## src/rtl/toeplitz_sched.sv

```systemverilog
// Sequencer for the Toeplitz hash datapath: restarts/advances the column lanes
// and XOR-accumulates the columns selected by each raw input bit into one hash per block.
module toeplitz_sched #(
  parameter int BS     = 64,
  parameter int N      = 256,
  parameter int L      = 128,
  parameter int STRIDE = 4,
  localparam int CW    = $clog2(N+1),
  localparam int PW    = $clog2(BS)
) (
  input  logic                clk,
  input  logic                reset,
  input  logic [BS-1:0]       in_data,
  input  logic                in_valid,
  output logic                in_ready,
  output logic                col_restart,
  output logic                col_adv,
  input  logic [STRIDE*L-1:0] cols,
  output logic [L-1:0]        out_hash,
  output logic                out_valid,
  input  logic                out_ready,
  output logic                busy,
  output logic [CW-1:0]       col_idx
);

  typedef enum logic [1:0] {S_RESTART, S_LOAD, S_RUN, S_DONE} state_t;

  state_t          state_q, state_d;
  logic [L-1:0]    acc_q, acc_d;
  logic [L-1:0]    out_hash_q, out_hash_d;
  logic [BS-1:0]   word_q, word_d;
  logic [PW-1:0]   ptr_q, ptr_d;
  logic [CW-1:0]   col_idx_q, col_idx_d;
  logic            in_ready_q, in_ready_d;
  logic            col_restart_q, col_restart_d;
  logic            col_adv_q, col_adv_d;
  logic            out_valid_q, out_valid_d;
  logic            busy_q, busy_d;

  logic [BS-1:0]   word_sh;
  logic            last_slice;

  assign word_sh    = word_q >> ptr_q;
  assign last_slice = (int'(ptr_q) + STRIDE) == BS;

  always_comb begin
    state_d       = state_q;
    acc_d         = acc_q;
    out_hash_d    = out_hash_q;
    word_d        = word_q;
    ptr_d         = ptr_q;
    col_idx_d     = col_idx_q;
    in_ready_d    = 1'b0;
    col_restart_d = 1'b0;
    col_adv_d     = 1'b0;
    out_valid_d   = 1'b0;
    case (state_q)
      S_RESTART: begin
        acc_d     = '0;
        col_idx_d = '0;
        // Out of reset the pulse has not been issued yet; issue it before LOAD.
        if (col_restart_q) begin
          state_d    = S_LOAD;
          in_ready_d = 1'b1;
        end else begin
          col_restart_d = 1'b1;
        end
      end
      S_LOAD: begin
        if (in_valid && in_ready_q) begin
          word_d    = in_data;
          ptr_d     = '0;
          state_d   = S_RUN;
          col_adv_d = 1'b1;
        end else begin
          in_ready_d = 1'b1;
        end
      end
      S_RUN: begin
        for (int k = 0; k < STRIDE; k++)
          if (word_sh[k]) acc_d = acc_d ^ cols[k*L +: L];
        ptr_d     = ptr_q + PW'(STRIDE);
        col_idx_d = col_idx_q + CW'(STRIDE);
        if (last_slice) begin
          if (col_idx_d == CW'(N)) begin
            state_d     = S_DONE;
            out_valid_d = 1'b1;
            out_hash_d  = acc_d;
          end else begin
            state_d    = S_LOAD;
            in_ready_d = 1'b1;
          end
        end else begin
          col_adv_d = 1'b1;
        end
      end
      S_DONE: begin
        if (out_valid_q && out_ready) begin
          state_d       = S_RESTART;
          col_restart_d = 1'b1;
          acc_d         = '0;
          col_idx_d     = '0;
        end else begin
          out_valid_d = 1'b1;
        end
      end
      default: state_d = S_RESTART;
    endcase
    busy_d = (state_d != S_DONE);
  end

  always_ff @(posedge clk or negedge reset) begin
    if (!reset) begin
      state_q       <= S_RESTART;
      acc_q         <= '0;
      out_hash_q    <= '0;
      word_q        <= '0;
      ptr_q         <= '0;
      col_idx_q     <= '0;
      in_ready_q    <= 1'b0;
      col_restart_q <= 1'b0;
      col_adv_q     <= 1'b0;
      out_valid_q   <= 1'b0;
      busy_q        <= 1'b0;
    end else begin
      state_q       <= state_d;
      acc_q         <= acc_d;
      out_hash_q    <= out_hash_d;
      word_q        <= word_d;
      ptr_q         <= ptr_d;
      col_idx_q     <= col_idx_d;
      in_ready_q    <= in_ready_d;
      col_restart_q <= col_restart_d;
      col_adv_q     <= col_adv_d;
      out_valid_q   <= out_valid_d;
      busy_q        <= busy_d;
    end
  end

  assign in_ready    = in_ready_q;
  assign col_restart = col_restart_q;
  assign col_adv     = col_adv_q;
  assign out_hash    = out_hash_q;
  assign out_valid   = out_valid_q;
  assign busy        = busy_q;
  assign col_idx     = col_idx_q;

endmodule

```

## config.mk

```make
export PLATFORM = asap7
export DESIGN_NAME = toeplitz_sched
export DESIGN_NICKNAME = d
export VERILOG_FILES = /design/src/rtl/toeplitz_sched.sv
export SDC_FILE = /design/constraint.sdc
export NUM_CORES = 1
export LEC_CHECK = 0
export BUFFER_PORTS_ARGS = -buffer_cell BUFx2_ASAP7_75t_R
export CAP_MARGIN = 20
export CORE_ASPECT_RATIO = 0.9
export CORE_MARGIN = 0.75
export CORE_UTILIZATION = 45
export CORNER = BC
export CTS_CLUSTER_DIAMETER = 30
export CTS_CLUSTER_SIZE = 20
export DETAILED_ROUTE_END_ITERATION = 10
export PLACE_DENSITY = 0.64
export SLEW_MARGIN = 20
export SYNTH_ARGS = -nofsm -noshare
export SYNTH_HDL_FRONTEND = slang
export SYNTH_SLANG_ARGS = --single-unit
```

## constraint.sdc

```tcl
# times in ps, capacitances in fF
create_clock -name clk -period 320 [get_ports clk]
set_input_delay 16 -clock clk [delete_from_list [all_inputs] [get_ports clk]]
set_output_delay 16 -clock clk [all_outputs]
set_load 1 [all_outputs]
```

==> impl_results.md, run 1 <==
* Worst-path maximum fanout at 10
* Failing checks: setup timing
* Crit path DAT at 398 ps
* Yosys Warn Count at 1
* Die area at approximately 1600 um2
* Max Clock Skew at 10.8 ps
* Average cell area after synthesis at around 0.11 um2
* Status: finished, violations left
* Clock transition at path regs at 20 ps
* TritonRoute pass-1 iters at 5
* CTS buffer count at 20
* Total GRT Usage at 17.4%
* DRC viols at 0
* Period utilisation layout at 106%
* Max-slew violations at 0
* CP Capture Type: flop
* PnR worst setup slack at -18.2 ps
* Yosys reg bits at about 340
* Wire length per cell at 2.88 um
* Leakage at 551 nW
* Largest area contributor in the netlist: DFFASRHQNx1
* Root Buffer: BUFx8
* Delay-heaviest family, CP: buffers and inverters
* Sequential share of the synthesized area at 19.1%
* Clock Latency Late Sink at 77 ps
* Synth area leaders: DFFASRHQNx1, NAND2x1, AO21x1, AND2x2, AO221x1
* Initial core utilization at about 45%
* Routed wl M3 at around 12 mm
* Cells after synthesis at 6,178
* Final Hold Viols at 0
* Die Wd at 42.2 um
* Placer congestion estimate at 0.608
* Max Clk Rate at 2960 MHz
* Largest net degree at the start of global routing at 134
* Critical path, cell by cell: BUFx6f > BUFx12f > NAND2x1 > OA211x2 > OR3x1 > AND3x4 > BUFx12f > BUFx12f > OAI21x1 > AO21x1 > BUFx2 > AND3x1 > AO221x1
* Vias in the first global route at 60,000
* Avg Vias per Cell at 8.05
* CTS tree: built
* Detailed Route WL at ~25 mm
* Clock Tree Buf Depth at 3
* TNS Setup at -1950 ps
* Peak VDD IR at 12.0 mV
* Post-layout min period at 338 ps
* Crit Path Class: reg -> reg
* WP data required at 380 ps
* Slowest cell on crit path: DFFASRHQNx1
* GRT overflow at 0
* Layout area overhead at 26.1%
* Post-route ant nets at 0
* M2 Routed Length at approximately 7.6 mm
* Tot Pwr at 25.4 mW
* Startpoint types: flop
* Most used cell, CP: BUFx12f
* Filler cell count at approximately 8,000
* Relative slew slack at 8.54%
* Area of the core at 1480 um2
* Slew @ Worst Pin at approximately 290 ps
* Port bufs at 719
* RSZ-0062 raised after global routing: yes
* DIE HEIGHT at 38.1 um
* Initial drt markers at 2,227
* Power Density at 30,100 nW/um2
* Cell row count at 135
* CP peak stage delay at roughly 51 ps
* Tightest Hold Check Type: in -> reg
* DP HPWL at 17.1 mm
* Nets at 8,744
* WP buf/inv at 5
* MaxCap Viol Count at 0
* Synth cell types at 29
* Cell Area, Synth at 669 um2
* Share of layout cells above drive strength 1 at 40.6%
* CTS H-tree depth at 1
* I/O pins at ~720
* First-pass GRT wire length at 34.9 mm
* Setup Viol. Count Final at 231
* Routed M4 length at 3.39 mm
* Via count at around 70,000
* Top-area cell type share of the netlist area at 19.1%
* # diodes at 0
* Clk sinks at 338
-- report_power, final --
part	internal (mW)	leakage (nW)	switching [mW]	total [mW]
Combinational	9.90	509	12.2	22.1
Clock	0.573	6.48	0.621	1.19
Sequential	1.71	35.6	0.324	2.04
-- tightest hold or removal path: cells and delay by family --
kind / cells / cell delay [ps]
AO/OA/AOI/OAI: 3 / 36
buffers and inverters: 3 / 35
AND/OR/NAND/NOR: 1 / 7
-- routing by layer --
layer  part of all wire [%]  global-route usage, %  up-vias
M7                   0.0082                      0        -
M6                    0.053                 0.0542        4
M5                      5.4                   5.28       18
M4                       14                   3.70      897
M3                       50                   36.9     6356
M2                       31                   38.7    36500
M1                        -                      -    24600
-- layout by cell type, fill, tap and decap left out, drive strengths merged, types with 3 or more instances in the layout --
cell and count:
BUF 2183, NAND2 1174, AO21 1101, AND2 655, INV 553, AO221 384
DFFASRHQN 338, TIEHI 338, OR3 273, NOR2 200, OA211 148, OR2 139
AND3 135, OAI21 134, XNOR2 129, NAND3 128, AO33 128, AO211 8
AOI21 7, AO32 3
-- area by class of cell --
| type | instances | area [um2] | area share (%) |
|---|---|---|---|
| multi-input combinational | 4750 | 477 | 56.5 |
| clock buffer | 22 | 6.47 | 0.767 |
| tap | 338 | 9.86 | 1.17 |
| tie | 340 | 14.9 | 1.76 |
| timing repair buffer | 2161 | 184 | 21.8 |
| sequential | 338 | 128 | 15.2 |
| inverter | 553 | 24.3 | 2.88 |
-- through the flow --
stage	instances	hold WS, ps	area, um2	utilization (%)	setup WS, ps
floorplan	6516	-0.903	684	-	33.7
global route	8502	0.0877	844	57.0	-24.3
detailed placement	7438	25.6	753	50.9	-8.62
global placement	7438	25.2	753	50.9	-4.79
finish	8502	1.31	844	57.0	-18.2
CTS	8462	0.0845	835	56.4	-4.51
-- final timing paths --
check	start	slack (ps)	endpoint	depth (start not counted)
setup reg to reg	ptr_q[2]	-18	acc_q[117]	13
hold / removal	cols[428]	1	acc_q[44]	7
hold reg to reg	col_idx[8]	53	col_idx[8]	2
max in group asynchronous	reset	203	acc_q[69]	7
min in group asynchronous	reset	24	acc_q[127]	6
setup / recovery	ptr_q[2]	-18	acc_q[117]	13
-- cell families (layout without fill, tap and decap cells) --
family / after synthesis / in the layout / share of synthesized area, %
other: 2 / 340 / 0.0131
DFF: 338 / 338 / 19.1
and+or+nand+nor: 2706 / 2706 / 36.8
AOI/OAI and AO/OA: 1915 / 1915 / 30.9
buffers and inverters: 1088 / 2736 / 9.77
xor gates and xnor gates: 129 / 129 / 3.35
-- synthesized netlist by cell type --
master and number:
OA21x2 2, AO21x1 1101, OR2x2 139, NAND3x1 128, TIELOx1 1, INVx3 1, OAI21x1 134, AOI21x1 7
AO221x1 384, OA211x2 148, AO32x1 3, XNOR2x1 120, NOR3x1 2, AO211x2 8, AND2x2 655, TIEHIx1 1
BUFx4f 5, BUFx2 462, NOR2x1 200, BUFx6f 14, NAND2x1 1174, INVx1 552, AO33x2 128, XNOR2x2 9
DFFASRHQNx1 338, BUFx12f 1, BUFx3 53, OR3x1 273, AND3x1 135
-- state kept, by name, summed over array words and instances, names as in the netlist, 2 cells and up --
register  cells
acc_q       128
col_idx       7
out_hash    128
ptr_q         4
state_q       2
word_q       64
-- repair_timing --
item                       CTS  global route
setup buffers               11            23
hold endpoints to repair   403             0
hold buffers               990             0
setup endpoints to repair  239           256
cloned                       2            17
pin swaps                    5            49
No activity file was read; power rests on OpenSTA's default activity.
==> run 2, diff against run 1 <==
==> constraint.sdc (replaced) <==
# times in ps, capacitances in fF
create_clock -name clk -period 320 [get_ports clk]
set_input_delay 48 -clock clk [delete_from_list [all_inputs] [get_ports clk]]
set_output_delay 48 -clock clk [all_outputs]
set_load 1 [all_outputs]
==> run 2 against run 1 <==
Register-to-register slack about the same. Maximum frequency rose by 0.42%. Die area unchanged. The flow still finishes with violations (setup timing). Critical path type unchanged. Clock power barely moved. Via count fell by 6.1%. Critical endpoint is now out_hash[64]. Sequential power barely moved. Power fell by 4.6%. Final area decreased by 7.4%. Sequential cell count is the same.
==> impl_results.md, run 2 (synthesis results as in run 1) <==
* Max Clock Skew at 9.32 ps (was 10.8 ps)
* Clock transition at path regs at 13 ps (was 20 ps)
* Status: finished, violations left (unchanged)
* Setup Viol. Count Final at 129 (was 231)
* Initial drt markers at 2,219 (was 2,227)
* Failing checks: setup timing (unchanged)
* DP HPWL at 17.2 mm (was 17.1 mm)
* Avg Vias per Cell at 8.34 (was 8.05)
* Startpoint types: flop (unchanged)
* # diodes at 0 (unchanged)
* FF-to-FF Start: ptr_q[2] (unchanged)
* Peak VDD IR at 12.0 mV (about the same)
* Crit path DAT at 402 ps (was 398 ps)
* Worst R2R Path Depth at 12 (was 13)
* TNS Setup at -807 ps (was -1950 ps)
* PnR worst setup slack at -16.8 ps (was -18.2 ps)
* TritonRoute pass-1 iters at 7 (was 5)
* CTS tree: built (unchanged)
* CP peak stage delay at 43 ps (was 51 ps)
* First-pass GRT wire length at 33.0 mm (was 34.9 mm)
* Largest net degree at the start of global routing at 134 (unchanged)
* Cell row count at 135 (unchanged)
* RSZ-0062 raised after global routing: yes (unchanged)
* Hold Path Origin: in_data[48] (was cols[428])
* Via count at 64,300 (was 68,400)
* Clock Tree Buf Depth at 3 (unchanged)
* Final Util at 52.8% (was 57.0%)
* Filler cell count at 8,153 (was 7,963)
* Port bufs at 719 (unchanged)
* M3 Track Usage GR at 33.8% (was 36.9%)
* Setup slack after placement at 0.455 ps (was -8.62 ps)
* Initial core utilization at 45.2% (unchanged)
* MaxCap Viol Count at 0 (unchanged)
* Leakage at 508 nW (was 551 nW)
* Area of the core at 1480 um2 (unchanged)
* Period utilisation layout at 105% (was 106%)
* Worst-path maximum fanout at 19 (was 10)
* Hold path depth at 4 (was 7)
* Post-route ant nets at 0 (unchanged)
* Nets at 7,945 (was 8,744)
* I/O pins at 722 (unchanged)
* Wire length per cell at 3.04 um (was 2.88 um)
* Tot Pwr at 24.2 mW (was 25.4 mW)
* Commonest non-fill, non-tap cell in the layout: NAND2x1 (was BUFx2)
* Detailed Route WL at 23.4 mm (was 24.5 mm)
* M4 GRT Util at 3.78% (was 3.70%)
* Slowest cell on crit path: DFFASRHQNx1 (unchanged)
* WP data required at 385 ps (was 380 ps)
* Layout area overhead at 16.8% (was 26.1%)
* CP startpoint: ptr_q[2] (unchanged)
* Placer congestion estimate at 0.610 (was 0.608)
* Busiest layer in global routing: M2 (unchanged)
* Clk sinks at 338 (unchanged)
* Die area at 1610 um2 (unchanged)
* Die Wd at 42.2 um (unchanged)
* CTS buffer count at 20 (unchanged)
* Post-layout min period at 337 ps (was 338 ps)
* Relative slew slack at 22.0% (was 8.54%)
* Tightest Hold Check Type: in -> reg (unchanged)
* Leading cell types in the layout, fill and taps excluded: NAND2x1, AO21x1, BUFx2 (was BUFx2, NAND2x1, AO21x1)
* Grt M2 use at 37.2% (was 38.7%)
* Max Clk Rate at 2970 MHz (was 2960 MHz)
* Max-slew violations at 0 (unchanged)
* Share of layout cells above drive strength 1 at 34.5% (was 40.6%)
* DIE HEIGHT at 38.1 um (unchanged)
* Power Density at 31,000 nW/um2 (was 30,100 nW/um2)
* CP Capture Type: flop (unchanged)
* Vias in the first global route at 55,300 (was 60,000)
* Crit Path Class: reg -> reg (unchanged)
* Clock Latency Late Sink at 76 ps (was 77 ps)
* GRT overflow at 0 (unchanged)
* CTS H-tree depth at 1 (unchanged)
* Root Buffer: BUFx8 (unchanged)
* Final Hold Viols at 0 (unchanged)
* Critical path, cell by cell: BUFx3 > BUFx6f > NAND2x1 > OA211x2 > OR3x2 > BUFx6f > BUFx12f > AO33x2 > XNOR2x1 > OR2x2 > AO21x1 > OA211x2 (was BUFx6f > BUFx12f > NAND2x1 > OA211x2 > OR3x1 > AND3x4 > BUFx12f > BUFx12f > OAI21x1 > AO21x1 > BUFx2 > AND3x1 > AO221x1)
* DRC viols at 0 (unchanged)
* Slew @ Worst Pin at 249 ps (was 293 ps)
* Total GRT Usage at 16.7% (was 17.4%)
[run 2: cell types whose count changed in the layout (fill, tap and decap cells not counted), sizes merged]
cell,previous run,this run
BUF,2183,1384
[run 2: report_power, final]
part | internal, mW | switching, mW | total (mW) | leakage [nW]
registers | 1.71 | 0.317 | 2.03 | 35.6
clock network | 0.573 | 0.604 | 1.18 | 6.48
logic | 9.12 | 11.9 | 21.0 | 466
[run 2: timing repair]
item / 4_1_cts / 5_1_grt
hold buffers: 202 / 0
setup buffers: 7 / 9
gates cloned: 0 / 3
gates resized for setup: 9 / 79
pin swaps: 2 / 36
endpoints found under the hold margin: 125 / 0
setup endpoints to repair: 114 / 246
[run 2: final cells by class]
type / count / area (um2) / share of cell area, %
timing repair buffer: 1362 / 121 / 15.5
tie: 340 / 14.9 / 1.90
clock buffer: 22 / 6.47 / 0.828
tap: 338 / 9.86 / 1.26
inverter: 553 / 24.2 / 3.10
sequential: 338 / 128 / 16.4
multi-input combinational: 4750 / 477 / 61.0
[run 2: final timing paths]
kind,slack (ps),end
max,-17,out_hash[64]
min in group asynchronous,16,acc_q[107]
min,12,word_q[48]
min reg2reg,53,word_q[46]
max in group asynchronous,223,acc_q[26]
max reg2reg,-17,out_hash[64]
[run 2: worst max-delay path, delay by kind of cell, from the launching register on]
kind | cells | cell delay [ps]
and+or+nand+nor | 3 | 55
DFF | 1 | 43
AOI/OAI and AO/OA | 4 | 101
xor gates and xnor gates | 1 | 22
buffers and inverters | 4 | 78
[run 2: per-stage QoR]
stage / area [um2] / hold slack [ps] / std cells
2_1_floorplan: 684 / 31.1 / 6516
3_3_place_gp: 755 / 51.9 / 7459
3_5_place_dp: 755 / 52.3 / 7459
4_1_cts: 778 / 0.116 / 7690
5_1_grt: 782 / 6.13 / 7703
6_report: 782 / 12.4 / 7703
[run 2: routing by layer]
layer | vias to the layer above | routed length (um)
M2 | 34700 | 7440
M5 | 22 | 1590
M6 | 8 | 17
M7 | - | 6
M1 | 23000 | -
M4 | 804 | 3150
M3 | 5652 | 11200
